[config.mk]
export PLATFORM = ihp-sg13g2
export DESIGN_NAME = slowfil_outfifo
export DESIGN_NICKNAME = d
export VERILOG_FILES = /design/src/rtl/slowfil_outfifo.sv
export SDC_FILE = /design/constraint.sdc
export NUM_CORES = 1
export LEC_CHECK = 0
export BUFFER_PORTS_ARGS = -buffer_cell sg13g2_buf_2
export CORE_UTILIZATION = 31
export DETAILED_ROUTE_END_ITERATION = 6
export HOLD_SLACK_MARGIN = 0.03
export PLACE_DENSITY = 0.49
export SYNTH_ARGS = -nofsm -noshare
export SYNTH_HDL_FRONTEND = slang
export SYNTH_SLANG_ARGS = --single-unit
[constraint.sdc]
create_clock -name i_clk -period 1.6 [get_ports i_clk]
set_input_delay 0.24 -clock i_clk [delete_from_list [all_inputs] [get_ports i_clk]]
set_output_delay 0.24 -clock i_clk [all_outputs]
set_load 0.03 [all_outputs]
[src/rtl/slowfil_outfifo.sv]
// Output stage for the slow FIR filter: convergent rounding, saturation to OW bits,
// and a first-word-fall-through FIFO on a valid/ready stream with sticky error flags.
//
// Stream handshake: o_valid means o_data holds the FIFO head; a word is consumed on
// every rising edge where o_valid && i_ready. i_ready while o_valid is low has no effect.
module slowfil_outfifo #(
   parameter int IW     = 31,
   parameter int SHIFT  = 8,
   parameter int OW     = 16,
   parameter int LGFIFO = 4
) (
   input  logic                 i_clk,
   input  logic                 i_reset,
   input  logic                 i_ce,
   input  logic [IW-1:0]        i_result,
   input  logic                 i_clear,
   output logic                 o_valid,
   input  logic                 i_ready,
   output logic [OW-1:0]        o_data,
   output logic [LGFIFO:0]      o_fill,
   output logic                 o_sat,
   output logic                 o_dropped
);

   localparam int TW    = IW - SHIFT;
   localparam int RW    = TW + 1;
   localparam int DEPTH = 1 << LGFIFO;

   localparam logic signed [RW-1:0] MAX_V  = RW'((64'sd1 <<< (OW-1)) - 64'sd1);
   localparam logic signed [RW-1:0] MIN_V  = RW'(-(64'sd1 <<< (OW-1)));
   localparam logic [OW-1:0]        SAT_HI = {1'b0, {(OW-1){1'b1}}};
   localparam logic [OW-1:0]        SAT_LO = {1'b1, {(OW-1){1'b0}}};

   logic signed [RW-1:0] rnd_w;

   // One guard bit above the truncated value keeps the round-up increment from wrapping.
   generate
      if (SHIFT == 0) begin : g_pass
         assign rnd_w = {i_result[IW-1], i_result};
      end else begin : g_round
         localparam logic [SHIFT-1:0] HALF = SHIFT'(1 << (SHIFT-1));
         logic [TW-1:0]    trunc;
         logic [SHIFT-1:0] frac;
         logic             up;
         assign trunc = i_result[IW-1:SHIFT];
         assign frac  = i_result[SHIFT-1:0];
         assign up    = (frac > HALF) || ((frac == HALF) && trunc[0]);
         assign rnd_w = {trunc[TW-1], trunc} + RW'(up);
      end
   endgenerate

   logic                 s1_valid_q, s1_valid_d;
   logic signed [RW-1:0] s1_data_q, s1_data_d;
   logic                 s2_valid_q, s2_valid_d;
   logic [OW-1:0]        s2_data_q, s2_data_d;
   logic [LGFIFO:0]      wr_ptr_q, wr_ptr_d, rd_ptr_q, rd_ptr_d;
   logic                 sat_q, sat_d, drop_q, drop_d;
   logic [OW-1:0]        mem_q [DEPTH];

   logic clamp_hi, clamp_lo, full, empty, rd_en, wr_en;

   always_comb begin
      s1_valid_d = i_ce;
      s1_data_d  = s1_data_q;
      if (i_ce) s1_data_d = rnd_w;

      clamp_hi   = (s1_data_q > MAX_V);
      clamp_lo   = (s1_data_q < MIN_V);
      s2_valid_d = s1_valid_q;
      s2_data_d  = s1_data_q[OW-1:0];
      if (clamp_hi)      s2_data_d = SAT_HI;
      else if (clamp_lo) s2_data_d = SAT_LO;

      // Pointers carry one extra wrap bit so full and empty are distinguishable.
      empty = (wr_ptr_q == rd_ptr_q);
      full  = (wr_ptr_q[LGFIFO] != rd_ptr_q[LGFIFO]) &&
              (wr_ptr_q[LGFIFO-1:0] == rd_ptr_q[LGFIFO-1:0]);
      rd_en = !empty && i_ready;
      wr_en = s2_valid_q && (!full || rd_en);

      wr_ptr_d = wr_ptr_q + {{LGFIFO{1'b0}}, wr_en};
      rd_ptr_d = rd_ptr_q + {{LGFIFO{1'b0}}, rd_en};

      // A set event on the same edge as i_clear wins.
      sat_d = i_clear ? 1'b0 : sat_q;
      if (s1_valid_q && (clamp_hi || clamp_lo)) sat_d = 1'b1;
      drop_d = i_clear ? 1'b0 : drop_q;
      if (s2_valid_q && full && !rd_en) drop_d = 1'b1;
   end

   always_ff @(posedge i_clk) begin
      if (i_reset) begin
         s1_valid_q <= 1'b0;
         s2_valid_q <= 1'b0;
         wr_ptr_q   <= '0;
         rd_ptr_q   <= '0;
         sat_q      <= 1'b0;
         drop_q     <= 1'b0;
      end else begin
         s1_valid_q <= s1_valid_d;
         s2_valid_q <= s2_valid_d;
         wr_ptr_q   <= wr_ptr_d;
         rd_ptr_q   <= rd_ptr_d;
         sat_q      <= sat_d;
         drop_q     <= drop_d;
      end
      s1_data_q <= s1_data_d;
      s2_data_q <= s2_data_d;
   end

   always_ff @(posedge i_clk) begin
      if (wr_en) mem_q[wr_ptr_q[LGFIFO-1:0]] <= s2_data_q;
   end

   assign o_valid   = !empty;
   assign o_data    = mem_q[rd_ptr_q[LGFIFO-1:0]];
   assign o_fill    = wr_ptr_q - rd_ptr_q;
   assign o_sat     = sat_q;
   assign o_dropped = drop_q;

endmodule

Word-level counts from Yosys, hierarchy flattened
Memory sizes are Yosys's and may differ from the RTL's. A register that Yosys moved wholly into a read port is not among the register bits.
Cells that the tools add are included.
- add/subtract/negate cells: 4
- multipliers: 0
- div/mod/pow operators: 0
- $lt $le $gt $ge: 3
- equality and inequality tests: 4
- shift operators: 0
- multiplexer cells: 7
- bitwise gates (word level): 0
- reductions and logical operators: 15
- operator list (operator ; count):
    $add 23x2->24 ; 1
    $gt 24x16->1 const B ; 1
    $lt 24x16->1 const B ; 1
    $mux 16 ; 1
    $add 5x1->5 ; 2
    $eq 8x8->1 const B ; 1
    $gt 8x8->1 const B ; 1
    $logic_and 1x1->1 ; 7
    $eq 5x5->1 ; 1
    $mux 1 ; 5
    $sub 5x5->5 ; 1
    $eq 4x4->1 ; 1
    $mux 4 ; 1
    $reduce_bool 2->1 ; 2
    $logic_not 1->1 ; 3
    $logic_or 1x1->1 ; 3
    $ne 1x1->1 ; 1
- register bits after elaboration: 54
- latch bits: 0
- bits in writable memories: 256
- ROM bits: 0
- bits of input ports: 36
- output and inout bits: 24
- memories: 1
- memories (memory ; words ; bits a word ; rd ports ; clocked after memory_dff ; wr ports ; RTL line ; RTL):
    mem_q ; 16 ; 16 ; 1 ; 1 ; 1 ; 58 ; logic [OW-1:0] mem_q [DEPTH];

Logic depth before layout (Yosys ltp)
Gate-level depths: netlist (run 1).
- depth in word-level cells: 7
- gate-level depth with buffers: 10
- mapped depth without buffers: 5

Worst setup path before layout (run 1)
No wires, ideal clock.
- path kind: register to output
- from: register, netlist name rd_ptr_q[2]
- to: output o_data[10]
- data arrival time: 1.358 ns
- required time: 1.360 ns
- path slack: 0.002 ns
- cell stages (with the launch flop): 6
- buffers on the path: 3
- cells stage by stage: dfrbpq_1 -> buf_8 -> buf_2 -> buf_1 -> mux4_1 -> mux4_1
- RTL lines (element ; RTL line ; RTL):
    end: declaration ; 19 ; output logic [OW-1:0] o_data,

Worst setup path after layout (run 1)
- from: register rd_ptr_q[2]
- to: output o_fill[4]
- longest elaborated chain between the ends: 1
- ends and longest elaborated chain (element ; RTL line ; RTL):
    start: declaration ; 56 ; logic [LGFIFO:0] wr_ptr_q, wr_ptr_d, rd_ptr_q, rd_ptr_d;
    start signal: assignment ; 103 ; rd_ptr_q <= rd_ptr_d;
    $sub 5x5->5 ; 117 ; assign o_fill = wr_ptr_q - rd_ptr_q;
    end: declaration ; 20 ; output logic [LGFIFO:0] o_fill,
Every way passes these cells.

==> results_dict.tcl, run 1 <==
set metrics [dict create \
    die_h_um 328 \
    area_growth_pct 24.3 \
    path_cells "buf_8, buf_2, nand2b_1, a221oi_1, nor2_1, a21oi_2, xor2_1, buf_4" \
    critPathLaunchType "register" \
    hold_path.class "primary input to register" \
    numCtsBuffers 48 \
    gp_congestion 0.504 \
    synth_most_common_cell "dfrbpq_1" \
    drtIter0Drc 300 \
    antenna_found_initial 0 \
    placedCellCount 1403 \
    drv_fanout 0 \
    post-route-period-util 0.981 \
    clock-sinks 310 \
    die_w_um 328 \
    dr_wl_metal4_um 92 \
    grt_usage 0.0603 \
    nNetsFinal 1509 \
    synth_seq_cells 310 \
    holdWs_ns 0.166 \
    relSlewSlack 0.888 \
    r2r_setup_slack_ns 0.09 \
    power.total_mw 19.7 \
    ys_top_cells_by_area "dfrbpq_1, mux2_1, mux4_1" \
    grt_max_degree 9 \
    rows 77 \
    cts_tree "built" \
    rsz0062_at_grt "true" \
    ys_types 34 \
    syn_area_sq_um 26600 \
    drive_above_1_share 0.155 \
    hold_buffers 0 \
    synth_area_per_cell_sq_um 27.0 \
    worst_pin_slew_ns 0.280 \
    path_clk_slew_ns 0.03 \
    synth_top_area_frac 0.571 \
    placed_area_sq_um 29700 \
    vias 8375 \
    initial_core_util 0.313 \
    cts_max_level 3 \
    path_class "register to primary output" \
    tapCellCount 0 \
    n_fill_cell 5077 \
    postRouteAntennaNets 0 \
    grt_pass1_vias 9571 \
    dr_wl_metal3_um 24000 \
    power_density_nw_per_um2 594 \
    crit_path_max_fanout 7 \
    fin_cells 1473 \
    synth_warnings 1 \
    critPathTopFamily "buffers and inverters" \
    synth_common_cells "dfrbpq_1, mux2_1, mux4_1" \
    drc_errors 0 \
    netlist_instances 986 \
    crit_buf_inv 3 \
    ioPinCount 60 \
    final_area_sq_um 33100 \
    cp.required_ns 1.36 \
    cts_buffer_depth 3 \
    drt-pass1-iter-count 4 \
    routedWlPerCell_um 33.1 \
    p_leak_nw 3480 \
    overflow 0 \
    dieArea_sq_um 108000 \
    core_sq_um 85100 \
    worst_clock_skew_ns 0.00556 \
    viasPerCell 5.69 \
    worstSkewPairLatency_ns 0.27 \
    synth_ff_type "dfrbpq_1" \
    ys_seq_area_frac 0.571 \
    yosys.area.top_type "dfrbpq_1" \
    arrival_ns 1.33 \
    grt_pass1_wl_um 73100 \
    finalWirelength_um 48800 \
    max_cap_viol_count 0 \
    fin_crit_ns 1.57 \
    slowest_stage "dfrbpq_2" \
    finalSetupViolCount 0 \
    slowest_delay_ns 0.22 \
    hold_viol 0 \
    cts-root-buf "buf_16" \
    wl_metal2_um 24700 \
    dp_hpwl_um 35600 \
    ir_drop_uv 7130 \
    final_max_slew_viol_count 0 \
    status "finished clean" \
    place.port_buffers 59 \
    timing.fmax_ghz 0.637 \
    diodes 0 \
    final.setup.tns_ns 0 \
    end_kind "primary output" \
]
-- where the power goes --
| group | switching, mW | internal [mW] |
|---|---|---|
| clock network | 2.35 | 4.46 |
| logic | 0.791 | 0.958 |
| registers | 0.147 | 10.9 |
-- worst reg2reg max path, stage by stage (launching register included) --
cell and delay [ns]:
dfrbpq_2 0.23, buf_1 0.12, xor2_1 0.16, nor4_2 0.07, and2_2 0.13, buf_4 0.12
nor3_2 0.13, buf_2 0.13, buf_2 0.13, mux2_1 0.17
-- flip-flops by register name, indices dropped and copies added (netlist names) --
register,flops
wr_ptr_q,5
s2_data_q,16
s1_valid_q,1
o_sat,1
s1_data_q,24
o_dropped,1
mem_q,256
s2_valid_q,1
rd_ptr_q,5
-- cell families (layout without fill, tap and decap cells) --
family,after synthesis,count (layout),share of synthesized area
and+or+nand+nor,122,122,0.0414
xor gates and xnor gates,37,37,0.0202
AOI/OAI and AO/OA,61,61,0.0234
muxes,339,339,0.291
DFF,310,310,0.571
other,1,310,0.000273
buffers and inverters,116,294,0.0532
-- stage by stage --
stage,util,setup slack (ns)
global placement,0.350,0.0349
floorplan,-,0.00204
detailed placement,0.350,0.0198
CTS,0.384,-0.0313
finish,0.389,0.0311
global route,0.389,-0.0779
-- path summary, 6_finish.rpt --
path,cells after the start,start,endpoint
worst max-delay path,8,rd_ptr_q[2],o_fill[4]
worst min-delay path,3,i_result[30],s1_data_q[23]
worst max register to register,9,rd_ptr_q[2],mem_q[4][12]
worst min register to register,0,s1_data_q[23],s2_data_q[15]
-- cell type report --
type,instances,area [sq um],area share
inverters,11,59.9,0.00181
tie cells,310,2250,0.0680
repair buffers,233,3240,0.0980
clock buffers,49,2220,0.0672
multi-input cells,559,10100,0.306
flip-flops and latches,310,15200,0.459
clock inverters,1,7.26,0.000219
-- per-layer routing --
layer   vias to the layer above  track usage  part of all wire
Metal3                       17        0.109              0.49
Metal1                     4573            -                 -
Metal4                        0            0            0.0019
Metal2                     3785        0.134              0.51
Metal5                        -            0                 0
-- timing repair --
action,CTS,global route
pin swaps,2,3
cloned,0,0
endpoints found under the hold margin,0,0
setup endpoints to repair,19,188
setup buffers,9,11
resized for setup,88,36
-- cells in the final DEF, fill, tap and decap left out, types with 3 or more instances in the layout --
master	n
tiehi	310
buf_2	70
o21ai_1	8
nand2_1	18
nand3_1	14
mux4_1	80
nor2b_1	5
inv_1	11
mux2_1	259
buf_8	43
buf_16	63
nand4_1	9
nor2_1	36
a21o_1	15
dfrbpq_1	308
nor4_2	6
and4_1	3
nor2_2	3
buf_1	80
nor3_2	4
xnor2_1	17
nor4_1	4
xor2_1	20
a21oi_1	32
a21oi_2	3
nor2b_2	3
buf_4	26
nor3_1	5
Power figures use the tool's default switching activity.
==> run 2, diff against run 1 <==
--- a/config.mk
+++ b/config.mk
@@ -5,11 +5,13 @@
 export SDC_FILE = /design/constraint.sdc
 export NUM_CORES = 1
 export LEC_CHECK = 0
-export BUFFER_PORTS_ARGS = -buffer_cell sg13g2_buf_2
+export ABC_CLOCK_PERIOD_IN_PS = 1600
 export CORE_UTILIZATION = 31
 export DETAILED_ROUTE_END_ITERATION = 6
+export DONT_BUFFER_PORTS = 1
 export HOLD_SLACK_MARGIN = 0.03
-export PLACE_DENSITY = 0.49
+export PLACE_DENSITY = 0.48
+export SLEW_MARGIN = 30
 export SYNTH_ARGS = -nofsm -noshare
 export SYNTH_HDL_FRONTEND = slang
 export SYNTH_SLANG_ARGS = --single-unit
==> results_dict.tcl, run 2 (synthesized netlist as in run 1, its figures left out) <==
set metrics [dict create \
    rsz0062_at_grt "true" \
    final_max_slew_viol_count 0 \
    clock-sinks 310 \
    worst_pin_slew_ns 0.380 \
    p_leak_nw 3480 \
    cts_tree "built" \
    final_area_sq_um 33600 \
    drv_fanout 0 \
    power.total_mw 19.8 \
    r2r_cells 9 \
    drive_above_1_share 0.131 \
    diodes 0 \
    final_util 0.394 \
    finalSetupViolCount 3 \
    hold_depth 1 \
    largest_register_ff_count 256 \
    status "finished, violations left" \
    final_cell_mix "tiehi, dfrbpq_1, mux2_1, buf_1, mux4_1" \
    crit_buf_inv 4 \
    violations "setup timing" \
    crit_path_max_fanout 3 \
    path_class "register to primary output" \
    hold_viol 0 \
    critPathLaunchType "register" \
    vias 8375 \
    slowest_stage "dfrbpq_2" \
    dp_slack_ns 0.0479 \
    die_h_um 328 \
    antenna_found_initial 0 \
    viasPerCell 5.76 \
    numCtsBuffers 48 \
    postRouteAntennaNets 0 \
    final.setup.tns_ns -0.0898 \
    cts_max_level 3 \
    timing.fmax_ghz 0.607 \
    drtIter0Drc 329 \
    drc_errors 0 \
    critPathTopFamily "buffers and inverters" \
    grt_max_degree 30 \
    grt_pass1_vias 9233 \
    tapCellCount 0 \
    finalWirelength_um 50500 \
    power_density_nw_per_um2 589 \
    post-route-period-util 1.03 \
    slowest_delay_ns 0.19 \
    dp_hpwl_um 36300 \
    crit_top_cell "buf_8" \
    n_fill_cell 5022 \
    path_cells "buf_8, buf_8, nor2b_2, buf_2, a221oi_1, nor2_1, a21oi_2, xor2_1, buf_8" \
    grt_usage 0.0618 \
    relSlewSlack 0.849 \
    worst_clock_skew_ns 0.00518 \
    r2r_setup_slack_ns 0.10 \
    path_clk_slew_ns 0.02 \
    end_kind "primary output" \
    drt-pass1-iter-count 4 \
    arrival_ns 1.41 \
    cts_buffer_depth 3 \
    initial_core_util 0.313 \
    path_depth 9 \
    ioPinCount 60 \
    dieArea_sq_um 108000 \
    area_growth_pct 26.1 \
    cts-root-buf "buf_16" \
    hold_path.class "primary input to register" \
    die_w_um 328 \
    grt_pass1_wl_um 74100 \
    ir_drop_uv 13700 \
    core_sq_um 85100 \
    worstSkewPairLatency_ns 0.27 \
    overflow 0 \
    routedWlPerCell_um 34.7 \
    rows 77 \
    max_cap_viol_count 0 \
    cp.required_ns 1.36 \
    nNetsFinal 1491 \
    fin_crit_ns 1.65 \
    place.port_buffers 0 \
    mostFrequentLayoutCell "tiehi" \
    setup_slack_ns -0.0464 \
    gp_congestion 0.512 \
    placed_area_sq_um 29800 \
]
run 2: cell types whose count changed in the layout (fill, tap and decap cells not counted), sizes merged:
cell,change
buf,-23
dlygate4sd3,+5
run 2: layout make-up:
class,instances,area (sq um),area share
inverter,11,59.9,0.00178
timing repair buffer,215,3780,0.113
sequential,310,15200,0.453
tie,310,2250,0.0670
clock buffer,49,2220,0.0662
multi-input combinational,559,10000,0.299
clock inverter,1,7.26,0.000216
run 2: path summary, 6_finish.rpt:
check                                   start             to
worst max-delay path              rd_ptr_q[0]      o_fill[4]
worst min-delay path                     i_ce  s1_data_q[12]
worst max register to register    rd_ptr_q[2]   mem_q[3][13]
worst min register to register  s1_data_q[23]  s2_data_q[15]
run 2: report_power, final:
| part | switching, mW | internal [mW] |
|---|---|---|
| combinational | 0.797 | 1.06 |
| sequential | 0.164 | 10.9 |
| clock | 2.35 | 4.46 |
| total | 3.31 | 16.5 |
run 2: what timing repair did:
action                                  4_1_cts  5_1_grt
setup buffers                                16       16
resized for setup                            87       38
hold buffers                                  5        0
endpoints found under the setup margin       18      121
pin swaps                                     2        4
hold endpoints to repair                     20        0
run 2: through the flow:
| step | instances | hold slack (ns) |
|---|---|---|
| floorplan | 1295 | 0.257 |
| global placement | 1366 | 0.236 |
| detailed placement | 1366 | 0.236 |
| CTS | 1437 | 0.0317 |
| global route | 1455 | 0.0374 |
| finish | 1455 | 0.0546 |
run 2: per-layer routing:
| metal | vias up | global-route usage | routed length, um |
|---|---|---|---|
| Metal4 | 2 | 0 | 621 |
| Metal1 | 4548 | - | - |
| Metal3 | 50 | 0.103 | 23200 |
| Metal5 | - | 0 | 19 |
| Metal2 | 3775 | 0.148 | 26700 |
==> run 3, diff against run 2 <==
--- a/config.mk
+++ b/config.mk
@@ -5,13 +5,14 @@
 export SDC_FILE = /design/constraint.sdc
 export NUM_CORES = 1
 export LEC_CHECK = 0
-export ABC_CLOCK_PERIOD_IN_PS = 1600
+export ABC_CLOCK_PERIOD_IN_PS = 1860
 export CORE_UTILIZATION = 31
 export DETAILED_ROUTE_END_ITERATION = 6
 export DONT_BUFFER_PORTS = 1
 export HOLD_SLACK_MARGIN = 0.03
-export PLACE_DENSITY = 0.48
+export PLACE_DENSITY = 0.46
 export SLEW_MARGIN = 30
 export SYNTH_ARGS = -nofsm -noshare
 export SYNTH_HDL_FRONTEND = slang
 export SYNTH_SLANG_ARGS = --single-unit
+export TNS_END_PERCENT = 20
==> constraint.sdc (replaced) <==
create_clock -name i_clk -period 1.86 [get_ports i_clk]
set_input_delay 0.279 -clock i_clk [delete_from_list [all_inputs] [get_ports i_clk]]
set_output_delay 0.279 -clock i_clk [all_outputs]
set_load 0.03 [all_outputs]
==> results_dict.tcl, run 3 (synthesized netlist as in run 1, its figures left out) <==
set metrics [dict create \
    status "finished clean" \
    grt_usage 0.0612 \
    area_growth_pct 18.1 \
    drc_errors 0 \
    end_kind "register" \
    critPathLaunchType "register" \
    cts_setup_buffers 0 \
    power.total_mw 16.7 \
    path_class "register to register" \
    rsz0062_at_grt "true" \
    fin_cells 1397 \
    core_sq_um 85100 \
    final.setup.tns_ns 0 \
    slowest_stage "nor3_1" \
    dp_slack_ns 0.121 \
    routedWlPerCell_um 35.6 \
    drt-pass1-iter-count 4 \
    cts-root-buf "buf_16" \
    timing.fmax_ghz 0.572 \
    p_leak_nw 3560 \
    hold_path.class "primary input to register" \
    diodes 0 \
    finalWirelength_um 49800 \
    cts_tree "built" \
    slowest_delay_ns 0.30 \
    worst_clock_skew_ns 0.00566 \
    gp_congestion 0.506 \
    r2r_setup_slack_ns 0.11 \
    relSlewSlack 0.847 \
    overflow 0 \
    drive_above_1_share 0.0988 \
    final_max_slew_viol_count 0 \
    finalSetupViolCount 0 \
    crit_path_max_fanout 8 \
    power_density_nw_per_um2 531 \
    initial_core_util 0.313 \
    die_w_um 328 \
    cts_max_level 3 \
    fin_crit_ns 1.75 \
    dieArea_sq_um 108000 \
    ir_drop_uv 7200 \
    hold_viol 0 \
    path_cells "xor2_1, nor4_2, and2_1, buf_1, nor3_1, buf_8, buf_4, mux2_1" \
    placed_area_sq_um 29000 \
    max_cap_viol_count 0 \
    die_h_um 328 \
    cp.required_ns 2.01 \
    ioPinCount 60 \
    worstSkewPairLatency_ns 0.27 \
    postRouteAntennaNets 0 \
    crit_buf_inv 3 \
    vias 8235 \
    numCtsBuffers 48 \
    final_area_sq_um 31400 \
    setup_slack_ns 0.113 \
    viasPerCell 5.89 \
    antenna_found_initial 0 \
    rows 77 \
    path_clk_slew_ns 0.02 \
    placedCellCount 1344 \
    tapCellCount 0 \
    post-route-period-util 0.939 \
    dp_hpwl_um 35900 \
    final_util 0.370 \
    nNetsFinal 1433 \
    grt_pass1_wl_um 73300 \
    final_cell_mix "dfrbpq_1, tiehi, mux2_1, mux4_1, buf_1" \
    cts_buffer_depth 3 \
    drtIter0Drc 402 \
    drv_fanout 0 \
    largest_register_ff_count 256 \
    place.port_buffers 0 \
    worst_pin_slew_ns 0.383 \
    grt_pass1_vias 9235 \
    arrival_ns 1.89 \
    clock-sinks 310 \
    critPathTopFamily "simple AND/OR/NAND/NOR gates" \
    grt_max_degree 48 \
    holdWs_ns 0.0878 \
]
==> run 3: layer usage <==
metal / share of wire / vias to the layer above / global-route usage / routed length (um)
Metal3: 0.48 / 35 / 0.106 / 23700
Metal5: 0 / - / 0 / 0
Metal4: 0.0069 / 0 / 0.000868 / 341
Metal2: 0.52 / 3765 / 0.140 / 25800
Metal1: - / 4435 / - / -
==> run 3: report_power, final <==
group	internal, mW	total [mW]	switching [mW]
sequential	9.42	9.56	0.144
clock	3.84	5.85	2.01
combinational	0.658	1.29	0.631
total	13.9	16.7	2.79
==> run 3: worst register-to-register path, delay by kind of cell, from the launching register on <==
family / cells / stage delay (ns)
xor+xnor: 1 / 0.24
buf+inv: 3 / 0.45
flops: 1 / 0.22
mux: 1 / 0.16
simple gates: 3 / 0.56
==> run 3: repair_timing <==
action / in CTS / in global routing
hold buffers: 3 / 0
endpoints found under the hold margin: 5 / 0
cloned: 0 / 0
gates resized for setup: 25 / 12
setup endpoints to repair: 16 / 16
==> run 3: final cells by class <==
cell class	count	area (sq um)
Tie cell	310	2250
Timing Repair Buffer	157	1700
Clock inverter	1	7.26
Sequential cell	310	15200
Multi-Input combinational cell	559	10000
Clock buffer	49	2220
Inverter	11	59.9
Fill cell	5091	53600
==> run 3: worst paths after layout <==
path                                    start            end  cells past startpoint
worst max-delay path              rd_ptr_q[0]   mem_q[4][10]                      8
worst min-delay path                     i_ce  s1_data_q[21]                      1
worst max register to register    rd_ptr_q[0]   mem_q[4][10]                      8
worst min register to register  s1_data_q[23]  s2_data_q[15]                      0
